--- src/rtl/lease_table_loader_pkg.sv ---
// lease_table_loader_pkg: shared constants, table selectors and loader state encoding.
`ifndef LEASE_LLT_ENTRIES
`define LEASE_LLT_ENTRIES 128
`endif

package lease_table_loader_pkg;
    localparam int LEASE_LLT_ENTRIES = `LEASE_LLT_ENTRIES;
    localparam logic [1:0] LLT_TBL_ADDR   = 2'd0;
    localparam logic [1:0] LLT_TBL_LEASE0 = 2'd1;
    localparam logic [1:0] LLT_TBL_LEASE1 = 2'd2;
    localparam logic [1:0] LLT_TBL_PROB   = 2'd3;
    localparam int CON_ADDR_DEFAULT_LEASE = 0;
    typedef enum logic [2:0] {ST_IDLE, ST_DEFAULT, ST_COUNT, ST_LOAD, ST_FILL, ST_DONE} state_t;
endpackage

--- src/rtl/lease_table_loader_if.sv ---
// lease_table_loader_if: 32-bit valid/ready word stream feeding the loader.
interface lease_table_loader_if;
    logic [31:0] s_data;
    logic        s_valid;
    logic        s_ready;
    modport master (output s_data, s_valid, input s_ready);
    modport slave  (input s_data, s_valid, output s_ready);
endinterface

--- src/rtl/lease_table_loader.sv ---
// lease_table_loader: streams the config word and four lease lookup tables into the
// lease policy, zero-filling unused address entries, while holding off the cache.
module lease_table_loader
    import lease_table_loader_pkg::*;
#(
    parameter int N_ENTRIES = LEASE_LLT_ENTRIES,
    localparam int BW_ENTRIES = $clog2(N_ENTRIES),
    localparam int BW_ADDR_SPACE = BW_ENTRIES + 2
) (
    input  logic                     clock_i,
    input  logic                     resetn_i,
    input  logic                     start_i,
    lease_table_loader_if.slave      s,
    output logic                     con_wren_o,
    output logic                     llt_wren_o,
    output logic [BW_ADDR_SPACE-1:0] llt_addr_o,
    output logic [31:0]              llt_data_o,
    output logic                     hold_o,
    output logic                     busy_o,
    output logic                     done_o,
    output logic                     error_o
);
    localparam logic [BW_ENTRIES:0] N_CNT = (BW_ENTRIES+1)'(N_ENTRIES);

    state_t                   r_state, w_next;
    logic [BW_ENTRIES:0]      r_count, w_count, r_idx, w_idx;
    logic [1:0]               r_tbl, w_tbl;
    logic                     r_con_wren, w_con_wren, r_llt_wren, w_llt_wren, r_error, w_error;
    logic [BW_ADDR_SPACE-1:0] r_addr, w_addr;
    logic [31:0]              r_data, w_data;
    logic [BW_ENTRIES:0]      w_word_cnt;
    logic                     w_bad, w_xfer, w_ready;

    assign w_ready    = (r_state == ST_DEFAULT) || (r_state == ST_COUNT) || (r_state == ST_LOAD);
    assign w_xfer     = s.s_valid & w_ready;
    assign w_word_cnt = s.s_data[BW_ENTRIES:0];
    // Any bit above the count field also rejects the word, not just an oversized count.
    assign w_bad      = (w_word_cnt > N_CNT) || (|s.s_data[31:BW_ENTRIES+1]);

    assign s.s_ready  = w_ready;
    assign con_wren_o = r_con_wren;
    assign llt_wren_o = r_llt_wren;
    assign llt_addr_o = r_addr;
    assign llt_data_o = r_data;
    assign busy_o     = r_state != ST_IDLE;
    assign hold_o     = busy_o;
    assign done_o     = r_state == ST_DONE;
    assign error_o    = r_error;

    always_comb begin
        w_next     = r_state;
        w_count    = r_count;
        w_idx      = r_idx;
        w_tbl      = r_tbl;
        w_con_wren = 1'b0;
        w_llt_wren = 1'b0;
        w_addr     = r_addr;
        w_data     = r_data;
        w_error    = r_error;
        case (r_state)
            ST_IDLE: if (start_i) begin
                w_next  = ST_DEFAULT;
                w_error = 1'b0;
            end
            ST_DEFAULT: if (w_xfer) begin
                w_con_wren = 1'b1;
                w_addr     = BW_ADDR_SPACE'(CON_ADDR_DEFAULT_LEASE);
                w_data     = s.s_data;
                w_next     = ST_COUNT;
            end
            ST_COUNT: if (w_xfer) begin
                w_count = w_word_cnt;
                w_idx   = '0;
                w_tbl   = LLT_TBL_ADDR;
                w_error = w_bad;
                w_next  = w_bad ? ST_IDLE : (w_word_cnt == '0) ? ST_FILL : ST_LOAD;
            end
            ST_LOAD: if (w_xfer) begin
                w_llt_wren = 1'b1;
                w_addr     = {r_tbl, r_idx[BW_ENTRIES-1:0]};
                w_data     = s.s_data;
                w_idx      = r_idx + 1'b1;
                if (r_idx == r_count - 1'b1) begin
                    // Leaving LOAD positions idx at count so FILL starts at the first unused entry.
                    w_idx  = (r_tbl == LLT_TBL_PROB) ? r_count : '0;
                    w_tbl  = (r_tbl == LLT_TBL_PROB) ? r_tbl : r_tbl + 1'b1;
                    w_next = (r_tbl != LLT_TBL_PROB) ? ST_LOAD : (r_count < N_CNT) ? ST_FILL : ST_DONE;
                end
            end
            ST_FILL: begin
                w_llt_wren = 1'b1;
                w_addr     = {LLT_TBL_ADDR, r_idx[BW_ENTRIES-1:0]};
                w_data     = '0;
                w_idx      = r_idx + 1'b1;
                w_next     = (r_idx == N_CNT - 1'b1) ? ST_DONE : ST_FILL;
            end
            ST_DONE: w_next = ST_IDLE;
            default: w_next = ST_IDLE;
        endcase
    end

    always_ff @(posedge clock_i or negedge resetn_i) begin
        if (!resetn_i) begin
            r_state    <= ST_IDLE;
            r_count    <= '0;
            r_idx      <= '0;
            r_tbl      <= '0;
            r_con_wren <= 1'b0;
            r_llt_wren <= 1'b0;
            r_addr     <= '0;
            r_data     <= '0;
            r_error    <= 1'b0;
        end else begin
            r_state    <= w_next;
            r_count    <= w_count;
            r_idx      <= w_idx;
            r_tbl      <= w_tbl;
            r_con_wren <= w_con_wren;
            r_llt_wren <= w_llt_wren;
            r_addr     <= w_addr;
            r_data     <= w_data;
            r_error    <= w_error;
        end
    end
endmodule
--- src/flat_wrapper.sv ---
// flat-port wrapper written by rule: the top's interface ports become plain ports
module lease_table_loader_flat import lease_table_loader_pkg::*;
#(
    parameter int N_ENTRIES = LEASE_LLT_ENTRIES,
    localparam int BW_ENTRIES = $clog2(N_ENTRIES),
    localparam int BW_ADDR_SPACE = BW_ENTRIES + 2
)
  (clock_i, resetn_i, start_i, con_wren_o, llt_wren_o, llt_addr_o, llt_data_o, hold_o, busy_o, done_o, error_o, s_s_data, s_s_valid, s_s_ready);
  lease_table_loader_if s_i ();
  input  logic clock_i;
  input  logic resetn_i;
  input  logic start_i;
  output logic con_wren_o;
  output logic llt_wren_o;
  output logic [BW_ADDR_SPACE-1:0] llt_addr_o;
  output logic [31:0] llt_data_o;
  output logic hold_o;
  output logic busy_o;
  output logic done_o;
  output logic error_o;
  input wire logic [$bits(s_i.s_data)-1:0] s_s_data;
  input wire logic [$bits(s_i.s_valid)-1:0] s_s_valid;
  output wire logic [$bits(s_i.s_ready)-1:0] s_s_ready;
  assign s_i.s_data = s_s_data;
  assign s_i.s_valid = s_s_valid;
  assign s_s_ready = s_i.s_ready;
  lease_table_loader #(.N_ENTRIES(N_ENTRIES)) u_core (.clock_i(clock_i), .resetn_i(resetn_i), .start_i(start_i), .s(s_i), .con_wren_o(con_wren_o), .llt_wren_o(llt_wren_o), .llt_addr_o(llt_addr_o), .llt_data_o(llt_data_o), .hold_o(hold_o), .busy_o(busy_o), .done_o(done_o), .error_o(error_o));
endmodule
--- config.mk ---
export PLATFORM = ihp-sg13g2
export DESIGN_NAME = lease_table_loader_flat
export DESIGN_NICKNAME = d
export VERILOG_FILES = /design/src/rtl/lease_table_loader_pkg.sv /design/src/rtl/lease_table_loader_if.sv /design/src/rtl/lease_table_loader.sv /design/src/flat_wrapper.sv
export SDC_FILE = /design/constraint.sdc
export NUM_CORES = 1
export LEC_CHECK = 0
export BUFFER_PORTS_ARGS = -buffer_cell sg13g2_buf_2
export CORE_MARGIN = 20
export CORE_UTILIZATION = 35
export CTS_CLUSTER_SIZE = 4
export DETAILED_ROUTE_END_ITERATION = 10
export GPL_ROUTABILITY_DRIVEN = 0
export PLACE_DENSITY_LB_ADDON = 0.05
export RECOVER_POWER = 50
export SYNTH_ARGS = -nofsm -noshare
export SYNTH_HDL_FRONTEND = slang
export SYNTH_SLANG_ARGS = --single-unit
--- constraint.sdc ---
create_clock -name clock_i -period 1.85 [get_ports clock_i]
set_clock_uncertainty 0.2 [all_clocks]
set_input_delay 0.37 -clock clock_i [delete_from_list [all_inputs] [get_ports clock_i]]
set_output_delay 0.37 -clock clock_i [all_outputs]
set_load 0.02 [all_outputs]
==> results of run 1 <==
critical path, cell delays in order, from the launching register on:
cell	delay (ns)
dfrbpq_1	0.26
nor2_2	0.13
buf_1	0.12
nand2b_1	0.14
buf_2	0.14
through the flow:
| step | hold WS [ns] | power [mW] |
|---|---|---|
| CTS | 0.01574 | 5.948 |
| global route | 0.009753 | 6.210 |
| finish | 0.03737 | 5.859 |
| detailed placement | 0.09052 | 4.822 |
| global placement | 0.08667 | 4.811 |
| floorplan | 0.09371 | 4.063 |
layout make-up:
type                       instances  share of cell area
clock inverter                    15             0.01084
timing repair buffer             142              0.1541
sequential                        65              0.4226
multi-input combinational        227              0.3236
clock buffer                      17             0.05201
inverter                          51             0.03684
report_power, final:
part / switching (mW) / internal, mW
sequential: 0.262 / 2.67
clock: 0.434 / 0.675
combinational: 1.08 / 0.740
registers in the layout, summed over array words and instances, names as in the netlist:
name               flops
u_core.r_idx           8
u_core.r_count         8
u_core.con_wren_o      1
u_core.llt_wren_o      1
u_core.r_state         3
u_core.error_o         1
u_core.llt_data_o     32
u_core.r_tbl           2
u_core.llt_addr_o      9
how the worst max path moves through the flow:
stage	endpoint	slack, ns	depth (start not counted)
floorplan	u_core.r_tbl[0]	0.24	7
global placement	u_core.r_idx[1]	0.08	9
detailed placement	u_core.r_state[0]	0.03	7
CTS	u_core.r_idx[1]	0.06	9
global route	hold_o	0.08	4
finish	busy_o	0.16	4
synth_stat cells (8+ instances only):
cell type   n
nor2b_1    12
dfrbpq_1   65
nor3_1     16
nand2_1    16
mux2_1     11
a22oi_1    45
a221oi_1    9
buf_1      17
a21oi_1     8
nor4_1     11
inv_1      51
o21ai_1    16
nor2_1     20
kinds of logic (layout without fill, tap and decap cells):
group	count (synthesis)	count (layout)
XOR/XNOR	4	4
AND/OR/NAND/NOR	126	126
multiplexers	11	11
AO/OA/AOI/OAI	86	86
flip-flops	65	65
buffers and inverters	73	225
per-layer routing:
layer,share of wire,track usage,vias up
Metal1,-,-,1649
Metal2,0.54,0.1639,1452
Metal3,0.45,0.1145,46
Metal4,0.016,0,0
Metal5,0,0,-
what timing repair did:
action	CTS	global route
setup buffers	0	0
hold buffers	0	1
endpoints found under the setup margin	0	4
resized for setup	0	2
hold endpoints to repair	0	1
==> impl_results.md, run 1 <==
* Outcome: finished with violations
* Failing checks: max-fanout violations
* Total nets after synthesis at 401
* Post-route cell area at 7535 µm²
* First-pass GRT wire length at 22,050 µm
* Worst Hold Launch: s_s_data[17]
* Fill cell count at 1,057
* Die Ht at 171.8 µm
* I/O Buffers at 83
* GRT Total Usage at 0.06827
* CTS root buffer: buf_4
* Post-synthesis xor/xnor area fraction at 0.009546
* Placed cell area at 7078 µm²
* CP required at 1.28 ns
* Clock Path Buffers at 2
* Metal2 Wirelength at 7793 µm
* Count of cell types in the netlist at 31
* Initial antenna violation count at 0
* LEAKAGE at 618.5 nW
* Final core utilization at 0.4458
* WL Metal4 at 230 µm
* Grt ovf at 0
* Worst setup EP type: output port
* Synth top area share at 0.5236
* Post-synthesis simple-gate area fraction at 0.2014
* Metal3 routed WL at 6509 µm
* Post-Route WL at 14,530 µm
* Maximum clock rate at 590.7 MHz
* Yosys reg bits at 65
* Initial Utilization at 0.3599
* Pwr/cell area at 777.5 nW/µm²
* Dpl cells at 484
* Crit Path Max Fanout at 8
* Commonest non-fill, non-tap cell in the layout: buf_1
* Max-slew violations at 0
* Share of post-route cells with drive strength above 1 at 0.1663
* Register area share after synthesis at 0.5236
* Hold depth at 3
* Worst hold path type: input pin to flip-flop
* Vias/cell at 6.087
* WHS Endpoint: u_core.llt_data_o[17]
* CP Launch Point: u_core.r_state[1]
* Io pins at 84
* Worst-margin pin slew at 0.3220 ns
* Die X at 171.8 µm
* Critical path class: flip-flop to output port
* DP Worst Slack at 0.02805 ns
* Final setup viols at 0
* Final Hold Viols at 0
* Row cnt at 34
* Area of the multi-input gates at 2439 µm²
* Clock Latency Late Sink at 0.33 ns
* Post-synth top area cell: dfrbpq_1
* DIE AREA at 29,530 µm²
* R2R setup slack at 0.16 ns
* Worst Slack Setup Final at 0.1572 ns
* Htree depth at 4
* Commonest non-fill, non-tap cells in the layout: 77 x buf_1, 66 x inv_1, 65 x dfrbpq_1
* Number of routed nets with antenna violations at 0
* RR Endpoint: u_core.r_tbl[1]
* Largest net degree at the start of global routing at 17
* Compound-cell area share of the yosys netlist at 0.1546
* Iteration-0 DRC Markers at 148
* Yosys warns at 1
* Non-Filler Instances at 517
* Min cycle time layout at 1.693 ns
* Clk sinks at 65
* Crit share post-route at 0.9150
* N_diodes at 0
* Mapped Area at 6084 µm²
* Ys flop type: dfrbpq_1
* Vias in the first global route at 3,332
* Arrival time worst endpoint at 1.12 ns
* CTS clk-pin slew, worst paths at 0.03 ns
* Routed WL per cell at 28.11 µm
* FF/Latch Area at 3184 µm²
* Largest family of logic cells by synthesized area: simple AND/OR/NAND/NOR gates
* Worst r2r path cells at 9
* CTS buffer count at 17
* RSZ-0062 raised after global routing: false
* Post-synthesis mux area share at 0.03282
* Tap cells at 0
* Crit start category: flip-flop
* Slew HR at 0.8716
* Core ar. at 16,900 µm²
* Pins over their fanout limit at 1
* DRC violations left at 0
* TritonCTS clock tree: built
* Synth area leaders: dfrbpq_1 52%, a22oi_1 8.0%, inv_1 4.6%
* DP HPWL at 11,550 µm
* Max cap viols at 0
* Synth Instances at 365
* Detailed Routing Iterations Pass 1 at 4
* Syn avg cell area at 16.67 µm²
* Synth-to-Final Area Change at 23.86%
* Crit Reg-Reg Startpoint: u_core.r_count[2]
* Nets@finish at 540
* Peak supply drop at 7068 µV
* Post-Route Setup TNS at 0 ns
* Via count at 3,147
No activity file was read; power rests on OpenSTA's default activity.
==> inputs of run 2 (changes only) <==
==> constraint.sdc (replaced) <==
create_clock -name clock_i -period 1.7 [get_ports clock_i]
set_clock_uncertainty 0.2 [all_clocks]
set_input_delay 0.34 -clock clock_i [delete_from_list [all_inputs] [get_ports clock_i]]
set_output_delay 0.34 -clock clock_i [all_outputs]
set_load 0.02 [all_outputs]
==> run 2 against run 1 <==
Net effect: critical path depth grew 5; core utilization increased by 3.6 points; highest routed layer unchanged; the run still ends with max-fanout violations unresolved; largest cell class unchanged; via count increased by 3.1%.
==> impl_results.md, run 2 (synthesis gave the netlist of run 1 again) <==
* Die Ht at 171.8 µm
* Max-slew violations at 0
* Worst-margin pin slew at 0.3757 ns
* CTS root buffer: buf_4
* Outcome: finished with violations
* DRC violations left at 0
* Clock Latency Late Sink at 0.33 ns
* Crit start category: input pin
* Clk sinks at 65
* Final Hold Viols at 0
* Crit share post-route at 0.9576
* Post-Route Setup TNS at 0 ns
* First-pass GRT wire length at 22,990 µm
* Largest net degree at the start of global routing at 17
* Clock Path Buffers at 2
* LEAKAGE at 592.4 nW
* Slew HR at 0.8502
* Share of post-route cells with drive strength above 1 at 0.1882
* I/O Buffers at 83
* Metal2 Wirelength at 8184 µm
* Tap cells at 0
* Detailed Routing Iterations Pass 1 at 4
* CTS clk-pin slew, worst paths at 0.03 ns
* Min cycle time layout at 1.628 ns
* Dpl cells at 501
* Arrival time worst endpoint at 1.62 ns
* Die X at 171.8 µm
* Top layer used by detailed routing: Metal4
* WL Metal4 at 181 µm
* Non-Filler Instances at 558
* DIE AREA at 29,530 µm²
* Critical path class: input pin to flip-flop
* Max cap viols at 0
* DP HPWL at 11,680 µm
* Iteration-0 DRC Markers at 123
* Htree depth at 4
* TritonCTS clock tree: built
* Initial antenna violation count at 0
* CTS buffer count at 17
* Synth-to-Final Area Change at 34.00%
* Failing checks: max-fanout violations
* N_diodes at 0
* Crit Path Max Fanout at 2
* Final setup viols at 0
* CP required at 1.70 ns
* Metal3 routed WL at 6641 µm
* Commonest non-fill, non-tap cells in the layout: 83 x buf_1, 73 x buf_2, 65 x inv_1, 65 x dfrbpq_1, 45 x a22oi_1
* Pwr/cell area at 805.5 nW/µm²
* Worst hold path type: input pin to flip-flop
* Core ar. at 16,900 µm²
* Commonest non-fill, non-tap cell in the layout: buf_1
* Grt ovf at 0
* Post-Route WL at 15,010 µm
* Initial Utilization at 0.3599
* Row cnt at 34
* RSZ-0062 raised after global routing: true
* Via count at 3,245
* Maximum clock rate at 614.3 MHz
* Tightest hold margin at 0.02360 ns
* GRT Total Usage at 0.07025
* Pins over their fanout limit at 1
* Vias in the first global route at 3,434
* Nets@finish at 581
* Io pins at 84
* R2R setup slack at 0.09 ns
* Max FFs per register at 32
* Number of routed nets with antenna violations at 0
* Peak supply drop at 6977 µV
* Final core utilization at 0.4823
* Routed WL per cell at 26.89 µm
* Worst setup EP type: flip-flop
* Vias/cell at 5.815
[run 2: cell types whose count changed in the layout (fill, tap and decap cells not counted)]
cell / delta
nor4_2: +4
buf_1: +6
nor4_1: -4
inv_2: +1
buf_8: +3
nor3_2: +1
nor3_1: -1
dlygate4sd3_1: +22
inv_1: -1
buf_2: +10
[run 2: timing repair]
action,4_1_cts,5_1_grt
hold buffers,20,3
endpoints found under the hold margin,20,3
pin swaps,0,9
gates resized for setup,0,11
setup buffers,2,1
endpoints found under the setup margin,2,13
[run 2: cell type report]
type	count	area, µm²
fillers	1022	8751
flip-flops and latches	65	3184
multi-input cells	227	2489
repair buffers	183	1725
clock buffers	17	391.9
inverters	51	279.4
clock inverters	15	81.65
[run 2: worst paths after layout]
check                                     startpoint               endpoint  depth (start not counted)
min in group asynchronous                   resetn_i        u_core.r_idx[1]                          1
worst min register to register  u_core.llt_addr_o[3]   u_core.llt_addr_o[3]                          2
max in group asynchronous                   resetn_i         u_core.error_o                          3
worst max register to register     u_core.r_count[1]        u_core.r_tbl[1]                          8
worst max-delay path                    s_s_data[19]      u_core.r_state[1]                          9
worst min-delay path                    s_s_data[29]  u_core.llt_data_o[29]                          3
[run 2: critical path: stages]
cell,delay [ns]
dlygate4sd3_1,0.36
buf_2,0.09
nor4_2,0.13
buf_1,0.12
nand4_1,0.12
nor4_1,0.17
nand2b_1,0.11
nand3b_1,0.09
o21ai_1,0.11
[run 2: per-stage QoR]
step | power (mW) | worst slack [ns] | instance area (µm²)
final | 6.566 | 0.07213 | 8152
after global routing | 6.948 | -0.007053 | 8152
after CTS | 6.624 | 0.01372 | 8083
after detailed placement | 5.368 | -0.03902 | 7268
after global placement | 5.366 | -0.07160 | 7268
after floorplan | 4.421 | 0.08795 | 6084
[run 2: power breakdown]
part,internal (mW),switching (mW)
clock network,0.734,0.469
logic,0.960,1.20
registers,2.91,0.294
total,4.60,1.97
[run 2: metal layers]
metal   GRT usage  up-vias
Metal5          0        -
Metal1          -     1724
Metal3     0.1121       37
Metal2     0.1761     1484
Metal4          0        0
==> inputs of run 3 (changes only) <==
==> constraint.sdc (replaced) <==
create_clock -name clock_i -period 2.1 [get_ports clock_i]
set_clock_uncertainty 0.2 [all_clocks]
set_input_delay 0.42 -clock clock_i [delete_from_list [all_inputs] [get_ports clock_i]]
set_output_delay 0.42 -clock clock_i [all_outputs]
set_load 0.02 [all_outputs]
==> run 3 against run 2 <==
Net effect: sequential power decreased by 20%; power decreased by 22%; wire length decreased by 3.3%; clock power decreased by 18%; cell count decreased by 9.0%; global-route usage decreased by 0.16 points; critical path depth decreased by 1; largest cell class unchanged; worst hold slack improved by 0.053 ns; the run still ends with max-fanout violations unresolved; core utilization decreased by 4.2 points; non-clock buffer count decreased by 50; register-to-register slack improved by 0.17 ns; sequential share of layout area increased by 3.7 points.
==> impl_results.md, run 3 (synthesis gave the netlist of run 1 again) <==
* Outcome: finished with violations
* Failing checks: max-fanout violations
* Final Hold Viols at 0
* Final setup viols at 0
* Core ar. at 16,900 µm²
* RSZ-0062 raised after global routing: false
* Worst hold path type: input pin to flip-flop
* Grt Metal4 use at 0
* GR Layer Usage Metal2 at 0.1694
* Iteration-0 DRC Markers at 137
* Share of post-route cells with drive strength above 1 at 0.1654
* Commonest non-fill, non-tap cell in the layout: buf_1
* Clock Latency Late Sink at 0.33 ns
* Max cap viols at 0
* Maximum clock rate at 544.8 MHz
* Post-Route Setup TNS at 0 ns
* Non-Filler Instances at 508
* Cells along the critical path: buf_1 -> nand2b_1 -> and2_1 -> a221oi_1 -> nor2_2 -> buf_1 -> a221oi_1 -> or4_1
* Final total power at 5.126 mW
* Comb pwr share at 0.306
* Max FFs per register at 32
* Cts hold-fix bufs at 0
* Detailed Routing Iterations Pass 1 at 4
* Tap cells at 0
* LEAKAGE at 615.0 nW
* CTS buffer count at 17
* Worst setup EP type: flip-flop
* Internal power at 3.573 mW
* Slew HR at 0.8537
* Arrival time worst endpoint at 1.85 ns
* DIE AREA at 29,530 µm²
* Routed WL per cell at 28.56 µm
* Clock share of power at 0.192
* DP HPWL at 11,610 µm
* Number of routed nets with antenna violations at 0
* Vias/cell at 6.069
* Initial Utilization at 0.3599
* Final core utilization at 0.4405
* Clock Path Buffers at 2
* Row cnt at 34
* Clk sinks at 65
* Vias in the first global route at 3,293
* Crit Path Max Fanout at 7
* TritonCTS clock tree: built
* GRT Total Usage at 0.06861
* Synth-to-Final Area Change at 22.40%
* P_sw at 1.552 mW
* Switching part of the total at 0.3028
* Tightest hold margin at 0.07683 ns
* Worst path max stage delay at 0.33 ns
* Commonest non-fill, non-tap cells in the layout: 69 x buf_1, 66 x inv_1, 65 x dfrbpq_1
* CP required at 2.11 ns
* CTS root buffer: buf_4
* Crit share post-route at 0.8741
* Die Ht at 171.8 µm
* Io pins at 84
* Critical path class: flip-flop to flip-flop
* Fill cell count at 1,103
* First-pass GRT wire length at 22,410 µm
* Worst-margin pin slew at 0.3668 ns
* GR Layer Usage Metal3 at 0.1115
* Die X at 171.8 µm
* Peak supply drop at 4900 µV
* Part of the power in registers at 0.502
* Crit start category: flip-flop
* Htree depth at 4
* Dpl cells at 476
* Busiest grt layer: Metal2
* Critical-path top delay cell: a221oi_1
* N_diodes at 0
* Pwr/cell area at 688.4 nW/µm²
* Nets@finish at 531
* Via count at 3,083
* Min cycle time layout at 1.836 ns
* Max-slew violations at 0
* I/O Buffers at 83
* Pins over their fanout limit at 1
* CTS clk-pin slew, worst paths at 0.03 ns
* Postcts setup bufs at 0
* Grt ovf at 0
* Post-CTS Resized at 0
* Initial antenna violation count at 0
* Post-Route WL at 14,510 µm
* DRC violations left at 0
* Largest net degree at the start of global routing at 17
[run 3: layer usage]
metal / part of all wire / wire, µm
Metal2: 0.54 / 7781
Metal3: 0.45 / 6570
Metal4: 0.011 / 156
Metal5: 0 / 0
[run 3: path summary, 6_finish.rpt]
| path | from | endpoint | slack, ns | cells after the start |
|---|---|---|---|---|
| worst max-delay path | u_core.r_count[2] | u_core.r_idx[5] | 0.26 | 8 |
| worst min-delay path | s_s_data[0] | u_core.r_count[0] | 0.08 | 3 |
| worst max register to register | u_core.r_count[2] | u_core.r_idx[5] | 0.26 | 8 |
| worst min register to register | u_core.llt_data_o[9] | u_core.llt_data_o[9] | 0.10 | 2 |
| max in group asynchronous | resetn_i | u_core.r_idx[6] | 1.00 | 3 |
| min in group asynchronous | resetn_i | u_core.r_tbl[0] | 0.17 | 1 |
[run 3: stage by stage]
stage,setup WS [ns],cell area (µm²)
global placement,0.2866,7018
CTS,0.2403,7492
global route,0.1471,7446
floorplan,0.4880,6084
detailed placement,0.2318,7018
finish,0.2644,7446
[run 3: area by class of cell]
| class | count | area, µm² | share of cell area |
|---|---|---|---|
| repair buffers | 133 | 1087 | 0.1460 |
| flip-flops and latches | 65 | 3184 | 0.4276 |
| inverters | 51 | 277.6 | 0.03728 |
| multi-input cells | 227 | 2424 | 0.3255 |
| clock inverters | 15 | 81.65 | 0.01096 |
| clock buffers | 17 | 391.9 | 0.05263 |
[run 3: worst max-delay path: cells and delay by family, from the launching register on]
kind | cells | cell delay [ns]
AOI/OAI and AO/OA | 2 | 0.50
and+or+nand+nor | 4 | 0.51
buffers and inverters | 2 | 0.31
DFF | 1 | 0.21
[run 3: power by group through the flow]
stage               Sequential, mW  Combinational [mW]  Clock (mW)
floorplan                     2.71               0.865           0
global placement              2.59                1.62           0
detailed placement            2.59                1.63           0
CTS                           2.58                1.63        1.01
global route                  2.62                1.75        1.07
finish                        2.57                1.57       0.983
